**config.mk**
```make
export PLATFORM = asap7
export DESIGN_NAME = kronos_mem_arbiter
export DESIGN_NICKNAME = d
export VERILOG_FILES = /design/src/rtl/kronos_mem_arbiter.sv
export SDC_FILE = /design/constraint.sdc
export NUM_CORES = 1
export LEC_CHECK = 0
export BUFFER_PORTS_ARGS = -buffer_cell BUFx2_ASAP7_75t_R
export CAP_MARGIN = 10
export CORE_MARGIN = 2
export CORE_UTILIZATION = 41
export CORNER = TC
export CTS_BUF_LIST = BUFx4_ASAP7_75t_R BUFx8_ASAP7_75t_R
export CTS_CLUSTER_SIZE = 12
export DETAILED_ROUTE_END_ITERATION = 8
export PLACE_DENSITY_LB_ADDON = 0.05
export REMOVE_ABC_BUFFERS = 1
export SLEW_MARGIN = 15
export SYNTH_ARGS = -nofsm -noshare
export SYNTH_HDL_FRONTEND = slang
export SYNTH_SLANG_ARGS = --single-unit
```
**constraint.sdc**
```tcl
# times in ps, capacitances in fF
create_clock -name clk -period 230 [get_ports clk]
set_input_delay 46 -clock clk [delete_from_list [all_inputs] [get_ports clk]]
set_output_delay 46 -clock clk [all_outputs]
set_load 1 [all_outputs]
```
**src/rtl/kronos_mem_arbiter.sv**
```systemverilog
// kronos_mem_arbiter: shares one memory port between the Kronos fetch and load/store interfaces.
// Define KRONOS_ARB_RR_EN for round-robin arbitration instead of data priority with starvation guard.
module kronos_mem_arbiter #(
  parameter int STARVE_LIMIT = 4
) (
  input  logic        clk,
  input  logic        rstz,
  input  logic [31:0] instr_addr,
  input  logic        instr_req,
  output logic        instr_ack,
  output logic [31:0] instr_data,
  input  logic [31:0] data_addr,
  input  logic [31:0] data_wr_data,
  input  logic [3:0]  data_mask,
  input  logic        data_wr_en,
  input  logic        data_req,
  output logic        data_ack,
  output logic [31:0] data_rd_data,
  output logic [31:0] mem_addr,
  output logic [31:0] mem_wr_data,
  output logic [3:0]  mem_mask,
  output logic        mem_wr_en,
  output logic        mem_req,
  input  logic        mem_ack,
  input  logic [31:0] mem_rd_data
);

  typedef enum logic [1:0] {IDLE = 2'd0, GNT_I = 2'd1, GNT_D = 2'd2} state_t;

  state_t      state_reg, state_next;
  logic        pick_data;
  logic        pick_instr;
  logic [31:0] addr_reg;
  logic [31:0] wr_data_reg;
  logic [3:0]  mask_reg;
  logic        wr_en_reg;

`ifdef KRONOS_ARB_RR_EN
  // last_gnt_reg: 0 = instr, 1 = data; on a tie the other side wins
  logic last_gnt_reg;

  assign pick_data = data_req && (!instr_req || !last_gnt_reg);

  always_ff @(posedge clk or negedge rstz) begin
    if (!rstz) begin
      last_gnt_reg <= 1'b0;
    end else if (state_reg == IDLE && (data_req || instr_req)) begin
      last_gnt_reg <= pick_data;
    end
  end
`else
  localparam logic [3:0] STARVE_MAX = 4'(STARVE_LIMIT);

  logic [3:0] starve_cnt_reg;

  assign pick_data = data_req && !(instr_req && starve_cnt_reg >= STARVE_MAX);

  // Counts data grants taken while a fetch was waiting
  always_ff @(posedge clk or negedge rstz) begin
    if (!rstz) begin
      starve_cnt_reg <= 4'd0;
    end else if (state_reg == IDLE) begin
      if (!instr_req) begin
        starve_cnt_reg <= 4'd0;
      end else if (pick_data) begin
        if (starve_cnt_reg != 4'hF) begin
          starve_cnt_reg <= starve_cnt_reg + 4'd1;
        end
      end else begin
        starve_cnt_reg <= 4'd0;
      end
    end
  end
`endif

  assign pick_instr = instr_req && !pick_data;

  always_ff @(posedge clk or negedge rstz) begin
    if (!rstz) begin
      state_reg <= IDLE;
    end else begin
      state_reg <= state_next;
    end
  end

  always_comb begin
    state_next = state_reg;
    case (state_reg)
      IDLE: begin
        if (pick_data) begin
          state_next = GNT_D;
        end else if (pick_instr) begin
          state_next = GNT_I;
        end
      end
      GNT_I, GNT_D: begin
        if (mem_ack) begin
          state_next = IDLE;
        end
      end
      default: state_next = IDLE;
    endcase
  end

  // Request fields are captured once at grant so mem_* stays stable until mem_ack
  always_ff @(posedge clk or negedge rstz) begin
    if (!rstz) begin
      addr_reg    <= 32'd0;
      wr_data_reg <= 32'd0;
      mask_reg    <= 4'd0;
      wr_en_reg   <= 1'b0;
    end else if (state_reg == IDLE) begin
      if (pick_data) begin
        addr_reg    <= data_addr;
        wr_data_reg <= data_wr_data;
        mask_reg    <= data_mask;
        wr_en_reg   <= data_wr_en;
      end else if (pick_instr) begin
        addr_reg    <= instr_addr;
        wr_data_reg <= 32'd0;
        mask_reg    <= 4'hF;
        wr_en_reg   <= 1'b0;
      end
    end
  end

  assign mem_addr    = addr_reg;
  assign mem_wr_data = wr_data_reg;
  assign mem_mask    = mask_reg;
  assign mem_wr_en   = wr_en_reg;
  assign mem_req     = (state_reg != IDLE);

  always_comb begin
    instr_ack    = 1'b0;
    data_ack     = 1'b0;
    instr_data   = 32'd0;
    data_rd_data = 32'd0;
    if (mem_ack) begin
      case (state_reg)
        GNT_I: begin
          instr_ack  = 1'b1;
          instr_data = mem_rd_data;
        end
        GNT_D: begin
          data_ack     = 1'b1;
          data_rd_data = mem_rd_data;
        end
        default: ;
      endcase
    end
  end

endmodule

```
==> flow_summary.ini, run 1 <==
[routing]
number_of_remaining_drc_errors = 0
drt.antenna.violating_nets = 0
route.m3.wl_um = 862
routedLengthm2_um = 671
m4_routed_wirelength_um = 322
detail_route.wl_per_cell_um = 2.41
drt_total_wl_um = 2020
drt_pass1_iterations = 4
via_count = 5309
via_density_per_instance = 6.34
first_iter_violations = 203

[worst_setup_path]
crit_path_start = state_reg[0]$_DFFE_PN0P_
timing_worst_setup_path_type = flip-flop to output port
setup.worst_path.start_class = flip-flop
timing.critical_path.to_type = output port
reg2reg_from = state_reg[1]$_DFFE_PN0P_
worstPathArrival_ps = 252
critical_path_required_ps = 184
largest_fanout_on_the_critical_path = 8

[final_layout]
area_growth_pct = 68.7
post_route_cells_drive_above_1_share = 0.641
fin_util = 0.709
num_antenna_cells = 0
design.final.nets = 888
layoutNonFillerInstCount = 837

[placed_design]
numPlacedInstances = 753
detailed_place_hpwl_um = 1500
place.gp.congestion = 0.565
place.port_buffers = 273

[floorplan]
std_cell_rows = 41
die_x_um = 15.3
io_pins = 274
fp.dieArea_um2 = 234
start_util = 0.420
design.core.area_um2 = 124
die-height_um = 15.3

[timing]
final.hold.worst_slack_ps = 5.90
clock_period_minus_worst_slack_ps = 298
setup_total_negative_slack_ps = -6240
slew_violations = 0
measured_slew_at_the_worst_slew_check_pin_ps = 136
fin_worst_skew_ps = 4.13
setup_viol_count_final = 141
final_hold_viol_count = 0
rsz0062_at_grt = true
final.setup.worst_slack_ps = -68.2
post-route-period-util = 1.30
timing.max_slew.rel_slack = 0.574
fmaxAchievable_mhz = 3350

[clock_network]
clock_sinks = 74
h-tree-depth = 3
cts-root-to-sink-buffers = 2
clock_latency_on_the_worst_skew_pair_ps = 63
tritoncts = built
cts_root_buf = BUFx4_ASAP7_75t_R
worst_setup_hold_path_clk_slew_ps = 25
cts_buffers = 9

[synthesis]
yosysSeqAreaShare = 0.537
synth_area_um2 = 52.2
ys_warn_count = 1
synth_cells = 336
netlist-cell-type-count = 24
count_of_state_elements_after_synthesis = 74
synth.avg_cell_area_um2 = 0.155

[worst_hold_path]
worstHoldStart = instr_addr[14]
min-delay-path-class = input port to flip-flop

[power_and_ir_drop]
share_clk_of_total_power = 0.114
leakage_power_of_the_design_uw = 0.0750
power.share.combinational = 0.545
power.switching_fraction = 0.338
report.power.total_uw = 1960
switching_power_uw = 663
power_density_nw_per_um2 = 22300
internal_power_uw = 1300
seq_power_share = 0.341
max-vdd-ir-drop_v = 0.0156

[status]
outcome = finished, violations left
violations = setup timing

[global_route]
groute.usage.overall = 0.0933
grt-ovfl-total = 0
grt_pass1_vias = 4679
maximum_number_of_pins_on_one_net_before_global_route_repair = 75
grt_first_pass_wirelength_um = 2720

[flow_run]
maxCapViolations = 0
==> placed cells by master (no fill, tap or decap), types with 2 or more instances in the layout <==
master	netlist	final
BUFx2_ASAP7_75t_R	17	281
OA21x2_ASAP7_75t_R	2	2
AO222x2_ASAP7_75t_R	32	32
INVx4_ASAP7_75t_R	0	2
DFFASRHQNx1_ASAP7_75t_R	74	74
AND3x1_ASAP7_75t_R	4	2
AO32x1_ASAP7_75t_R	33	33
INVx2_ASAP7_75t_R	0	3
AND2x4_ASAP7_75t_R	1	13
OA211x2_ASAP7_75t_R	2	2
INVx3_ASAP7_75t_R	1	2
BUFx4_ASAP7_75t_R	0	9
TIEHIx1_ASAP7_75t_R	1	74
BUFx3_ASAP7_75t_R	1	26
AO21x2_ASAP7_75t_R	1	2
OR2x2_ASAP7_75t_R	2	2
AOI22x1_ASAP7_75t_R	4	4
INVx1_ASAP7_75t_R	81	81
AND5x2_ASAP7_75t_R	0	2
BUFx6f_ASAP7_75t_R	4	47
BUFx12f_ASAP7_75t_R	3	3
AND2x2_ASAP7_75t_R	64	52
==> timing repair <==
item,CTS,global route
cloned,4,13
pin swaps,42,18
setup endpoints to repair,67,141
endpoints found under the hold margin,12,27
gates resized for setup,67,59
setup buffers,4,9
hold buffers,12,26
==> worst max-delay path, cell delays in order (launching register included) <==
cell and delay [ps]:
DFFASRHQNx1_ASAP7_75t_R 69, INVx1_ASAP7_75t_R 21, AND3x4_ASAP7_75t_R 35, BUFx6f_ASAP7_75t_R 24, AND2x2_ASAP7_75t_R 21, BUFx2_ASAP7_75t_R 18
==> layer usage <==
layer  global-route usage  vias up  share of wire
M1                      -     1914              -
M2                  0.183     2754           0.33
M3                  0.167      511           0.43
M4                 0.0666      130           0.16
M5                 0.0489        0          0.081
M6                      0        0              0
M7                      0        -              0
==> path summary, 6_finish.rpt <==
kind,to,cells past startpoint,slack [ps]
max,instr_data[3],5,-68
min,mem_addr[14]$_DFFE_PN0P_,2,6
max reg2reg,mem_addr[28]$_DFFE_PN0P_,7,-45
min reg2reg,mem_mask[2]$_DFFE_PN0P_,1,56
max in group asynchronous,mem_addr[5]$_DFFE_PN0P_,3,168
min in group asynchronous,mem_wr_data[29]$_DFFE_PN0P_,3,14
==> synthesized netlist by cell type, drive strengths merged <==
cell type / count / share of area
AO21: 2 / 0.0036
DFFASRHQN: 74 / 0.54
OA21: 2 / 0.0039
AO32: 33 / 0.074
AND5: 2 / 0.0045
OR3: 1 / 0.0017
AO22: 1 / 0.0025
AOI22: 4 / 0.011
AND2: 65 / 0.11
TIEHI: 1 / 0.00084
AO222: 32 / 0.11
OR2: 2 / 0.0033
AND4: 1 / 0.0020
BUF: 28 / 0.058
AND3: 4 / 0.0067
INV: 82 / 0.069
OA211: 2 / 0.0045
==> power groups by stage <==
stage	Clock, uW	Sequential [uW]	Combinational (uW)
floorplan	0	676	468
global placement	0	681	866
detailed placement	0	682	871
CTS	226	669	926
global route	238	678	1130
finish	224	669	1070
==> through the flow <==
stage	worst slack [ps]	area, um2
global placement	-9.30	76.9
finish	-68.2	88.1
floorplan	-60.6	52.4
global route	-77.5	88.1
CTS	-67.3	82.1
detailed placement	-15.5	76.9
==> logic make-up (layout without fill, tap and decap cells) <==
family	count (synthesis)	count (layout)	synth area share
AND/OR/NAND/NOR	75	75	0.128
buffers and inverters	110	455	0.128
other	1	74	0.000837
flip-flops	74	74	0.537
AO/OA/AOI/OAI	76	77	0.207
==> area by class of cell <==
type	instances	area, um2
Clock buffer	9	0.919
Clock inverter	7	0.729
Fill cell	619	36.2
Inverter	82	3.63
Multi-Input combinational cell	152	18.8
Sequential cell	74	28.1
Tap cell	82	2.39
Tie cell	74	3.24
Timing Repair Buffer	357	30.4
(Power assumes the default switching activity.)
==> inputs of run 2 (changes only) <==
CORE_UTILIZATION = 45   (was 41)
clock period = 330 ps   (was 230 ps; I/O delays follow)
==> run 2 against run 1 <==
Effect of this change:
- the run now ends clean
- sequential power shrank 30%
- wire length shrank 10%
- utilization shrank 1.5 points
- critical endpoint is now mem_req
- hold slack gained 12 ps
- worst setup slack gained 71 ps
- cell area shrank 11%
- critical path type unchanged
- sequential share of layout area grew 4.1 points
- largest cell class is now sequential cells
- sequential cell count is the same
- cell count shrank 8.8%
- clock skew grew 0.061 ps
- register-to-register slack gained 57 ps
==> flow_summary.ini, run 2 (same netlist as run 1, synthesis figures left out) <==
[floorplan]
die_x_um = 14.8
io_pins = 274
die-height_um = 14.8
fp.dieArea_um2 = 218
design.core.area_um2 = 113
std_cell_rows = 39
start_util = 0.464

[placed_design]
placement.setup.worst_slack_ps = 43.0
place.gp.congestion = 0.572
placed_area_um2 = 75.3
detailed_place_hpwl_um = 1460
place.port_buffers = 273

[clock_network]
clock_sinks = 74
cts-hold-fix-buffers = 0
h-tree-depth = 3
tritoncts = built
cts_root_buf = BUFx4_ASAP7_75t_R
worst_setup_hold_path_clk_slew_ps = 25
clock_latency_on_the_worst_skew_pair_ps = 63
cts-root-to-sink-buffers = 2
cts_buffers = 9

[timing]
slew_violations = 0
timing.max_slew.rel_slack = 0.623
fmaxAchievable_mhz = 3060
fin_worst_skew_ps = 4.19
rsz0062_at_grt = true
measured_slew_at_the_worst_slew_check_pin_ps = 121
setup_viol_count_final = 0
clock_period_minus_worst_slack_ps = 327
final.setup.worst_slack_ps = 2.78
final_hold_viol_count = 0
post-route-period-util = 0.992

[routing]
route.m3.wl_um = 724
via_count = 4861
drt_total_wl_um = 1810
detail_route.wl_per_cell_um = 2.37
m4_routed_wirelength_um = 300
first_iter_violations = 188
number_of_remaining_drc_errors = 0
drt_pass1_iterations = 4
drt.antenna.violating_nets = 0
via_density_per_instance = 6.37
routedLengthm2_um = 587

[final_layout]
area_growth_pct = 49.5
num_antenna_cells = 0
design.final.nets = 818
post_route_cells_drive_above_1_share = 0.599
area_occupied_by_multi_input_gates_um2 = 17.9
finalInstanceArea_um2 = 78.1
sequential_cell_area_um2 = 28.1
commonest_cells_after_routing_fill_and_taps_aside = BUFx2_ASAP7_75t_R (273), INVx1_ASAP7_75t_R (81), DFFASRHQNx1_ASAP7_75t_R (74), TIEHIx1_ASAP7_75t_R (74), AND2x2_ASAP7_75t_R (64)
layout_commonest_cell = BUFx2_ASAP7_75t_R
final.fill_count = 632

[global_route]
maximum_number_of_pins_on_one_net_before_global_route_repair = 49
grt_first_pass_wirelength_um = 2560
grt-ovfl-total = 0
grt_pass1_vias = 4530
groute.usage.overall = 0.0946

[worst_setup_path]
timing.critical_path.to_type = output port
critical_path_required_ps = 264
largest_fanout_on_the_critical_path = 40
worstPathArrival_ps = 261
timing_worst_setup_path_type = flip-flop to output port
reg2reg_from = state_reg[1]$_DFFE_PN0P_
crit_path_start = state_reg[1]$_DFFE_PN0P_
setup.worst_path.start_class = flip-flop

[power_and_ir_drop]
leakage_power_of_the_design_uw = 0.0589
max-vdd-ir-drop_v = 0.00847
report.power.total_uw = 1220
power_density_nw_per_um2 = 15700

[worst_hold_path]
min-delay-path-class = input port to async pin

[status]
outcome = complete, no violations

[flow_run]
maxCapViolations = 0
[run 2: worst max-delay path, stage by stage, from the launching register on]
cell                     delay (ps)
DFFASRHQNx1_ASAP7_75t_R          68
BUFx3_ASAP7_75t_R                27
BUFx3_ASAP7_75t_R                18
AND2x6_ASAP7_75t_R               31
INVx4_ASAP7_75t_R                18
BUFx2_ASAP7_75t_R                23
[run 2: final cells by class]
cell class,count,area share
multi-input combinational,153,0.229
timing repair buffer,286,0.275
clock buffer,10,0.0140
sequential,74,0.359
tap,78,0.0291
clock inverter,6,0.00635
inverter,82,0.0465
tie,74,0.0414
[run 2: power by group]
group	internal (uW)	total [uW]	switching, uW
Combinational	311	591	281
Sequential	426	467	40.6
Clock	67.4	165	97.9
[run 2: path summary, 6_finish.rpt]
kind,to,slack [ps],cells past startpoint
max in group asynchronous,mem_wr_data[5]$_DFFE_PN0P_,214,2
setup reg to reg,mem_wr_data[20]$_DFFE_PN0P_,12,7
setup / recovery,mem_req,3,5
min in group clk,mem_mask[1]$_DFFE_PN0P_,21,3
hold / removal,mem_addr[13]$_DFFE_PN0P_,18,1
hold reg to reg,mem_mask[1]$_DFFE_PN0P_,56,1
[run 2: what timing repair did]
action,in CTS,in global routing
setup buffers,3,0
hold endpoints to repair,0,0
resized for setup,8,9
pin swaps,0,3
endpoints found under the setup margin,65,86
gates cloned,1,4
[run 2: stage by stage]
stage	utilization	hold WS [ps]	setup TNS, ps	instances
floorplan	-	44.8	0	381
global route	0.694	16.4	-0.609	763
CTS	0.688	18.0	0	759
finish	0.694	17.8	0	763
detailed placement	0.669	57.5	0	739
global placement	0.669	56.7	0	739
[run 2: routing by layer]
layer | global-route usage | share of wire | vias to the layer above
M1 | - | - | 1778
M7 | 0 | 0 | -
M2 | 0.181 | 0.32 | 2454
M6 | 0 | 0.0028 | 0
M5 | 0.0587 | 0.11 | 2
M4 | 0.0720 | 0.17 | 161
M3 | 0.163 | 0.40 | 466
==> inputs of run 3 (changes only) <==
PLACE_DENSITY_LB_ADDON = 0.15   (was 0.05)
==> run 3 against run 2 <==
Effect of this change:
- non-clock buffer count down 1
- wire length down 1.7%
- utilization down 0.23 points
- sequential cell count unchanged
- via count down 2.2%
- count of clock-buffer cells in the layout up 2
- maximum frequency up 3.0%
- sequential share of layout area up 0.12 points
- sequential power about the same
==> flow_summary.ini, run 3 (same netlist as run 1, synthesis figures left out) <==
[status]
outcome = complete, no violations

[clock_network]
clock_latency_on_the_worst_skew_pair_ps = 62
cts-root-to-sink-buffers = 2
cts-hold-fix-buffers = 0
cts_buffers = 9
h-tree-depth = 3
worst_setup_hold_path_clk_slew_ps = 23
cts_root_buf = BUFx4_ASAP7_75t_R
clock_sinks = 74
tritoncts = built

[final_layout]
num_antenna_cells = 0
finalInstanceArea_um2 = 77.9
fin_util = 0.692
layout_commonest_cell = BUFx2_ASAP7_75t_R
commonest_cells_after_routing_fill_and_taps_aside = BUFx2_ASAP7_75t_R (273), INVx1_ASAP7_75t_R (81), DFFASRHQNx1_ASAP7_75t_R (74), TIEHIx1_ASAP7_75t_R (74), AND2x2_ASAP7_75t_R (64)
final.fill_count = 637
design.final.nets = 815
area_growth_pct = 49.0
post_route_cells_drive_above_1_share = 0.596
layoutNonFillerInstCount = 759

[power_and_ir_drop]
power_density_nw_per_um2 = 15700
leakage_power_of_the_design_uw = 0.0585
max-vdd-ir-drop_v = 0.00571

[global_route]
grt_first_pass_wirelength_um = 2540
groute.usage.overall = 0.0932
grt-ovfl-total = 0
maximum_number_of_pins_on_one_net_before_global_route_repair = 61
grt_pass1_vias = 4583

[worst_setup_path]
setup.worst_path.start_class = flip-flop
crit_path_start = state_reg[0]$_DFFE_PN0P_
destination_of_the_critical_timing_path = instr_data[29]
worstPathArrival_ps = 252
reg2reg_to = mem_addr[24]$_DFFE_PN0P_
r2r_cells = 4
timing.critical_path.to_type = output port
r2r_slack_ps = 41
largest_fanout_on_the_critical_path = 33
timing_worst_setup_path_type = flip-flop to output port
critical_path_required_ps = 264
reg2reg_from = state_reg[1]$_DFFE_PN0P_

[floorplan]
io_pins = 274
std_cell_rows = 39
fp.dieArea_um2 = 218
design.core.area_um2 = 113
die-height_um = 14.8
start_util = 0.464
die_x_um = 14.8

[timing]
timing.max_slew.rel_slack = 0.579
setup_total_negative_slack_ps = 0
measured_slew_at_the_worst_slew_check_pin_ps = 135
slew_violations = 0
final_hold_viol_count = 0
fin_worst_skew_ps = 3.75
rsz0062_at_grt = true
clock_period_minus_worst_slack_ps = 318
final.hold.worst_slack_ps = 5.07
fmaxAchievable_mhz = 3150
setup_viol_count_final = 0
post-route-period-util = 0.962

[placed_design]
placed_area_um2 = 75.6
numPlacedInstances = 740
place.gp.congestion = 0.564
detailed_place_hpwl_um = 1470
place.port_buffers = 273

[routing]
detail_route.wl_per_cell_um = 2.35
via_density_per_instance = 6.27
via_count = 4756
drt.antenna.violating_nets = 0
drt_pass1_iterations = 4
first_iter_violations = 133
drt_total_wl_um = 1780
number_of_remaining_drc_errors = 0

[worst_hold_path]
min-delay-path-class = input port to async pin

[flow_run]
maxCapViolations = 0
-- run 3: per-layer routing --
metal  track usage  vias to the layer above  wire, um
M7               0                        -         0
M4          0.0704                      138       314
M6               0                        0         0
M3           0.167                      415       722
M2           0.166                     2436       550
M1               -                     1765         -
M5          0.0634                        2       194
-- run 3: per-stage QoR --
stage | setup WS, ps | total power (uW)
floorplan | 39.4 | 797
global placement | 57.8 | 1060
detailed placement | 52.5 | 1070
CTS | 1.37 | 1230
global route | -1.23 | 1280
finish | 12.4 | 1220
-- run 3: power by group --
group          total (uW)  switching [uW]  internal (uW)
Clock                 162            85.8           76.7
Sequential            467            40.4            426
Combinational         594             283            311
-- run 3: worst min-delay path by stage --
stage                                             end  slack [ps]               startpoint
after global routing      mem_wr_data[11]$_DFFE_PN0P_           3                     rstz
after detailed placement      mem_mask[3]$_DFFE_PN0P_          58  mem_mask[3]$_DFFE_PN0P_
after global placement        mem_mask[2]$_DFFE_PN0P_          57  mem_mask[2]$_DFFE_PN0P_
after floorplan               mem_addr[0]$_DFFE_PN0P_          45                     rstz
after CTS                 mem_wr_data[11]$_DFFE_PN0P_           5                     rstz
final                     mem_wr_data[11]$_DFFE_PN0P_           5                     rstz
-- run 3: area by class of cell --
| class | instances | area [um2] | share of cell area |
|---|---|---|---|
| clock inverters | 3 | 0.175 | 0.00225 |
| well taps | 78 | 2.27 | 0.0292 |
| multi-input cells | 151 | 17.6 | 0.226 |
| inverters | 82 | 3.62 | 0.0464 |
| repair buffers | 285 | 21.5 | 0.277 |
| flip-flops and latches | 74 | 28.1 | 0.360 |
| clock buffers | 12 | 1.37 | 0.0176 |
| tie cells | 74 | 3.24 | 0.0416 |
-- run 3: what timing repair did --
| item | 4_1_cts | 5_1_grt |
|---|---|---|
| endpoints found under the hold margin | 0 | 0 |
| pin swaps | 0 | 1 |
| resized for setup | 4 | 8 |
| cloned | 0 | 1 |
| setup endpoints to repair | 64 | 64 |
| setup buffers | 3 | 0 |
-- run 3: critical path, cell delays in order, from the launching register on --
cell and delay [ps]:
DFFASRHQNx1_ASAP7_75t_R 67, INVx1_ASAP7_75t_R 17, AND3x1_ASAP7_75t_R 29, BUFx10_ASAP7_75t_R 30
AND2x2_ASAP7_75t_R 24, BUFx2_ASAP7_75t_R 19
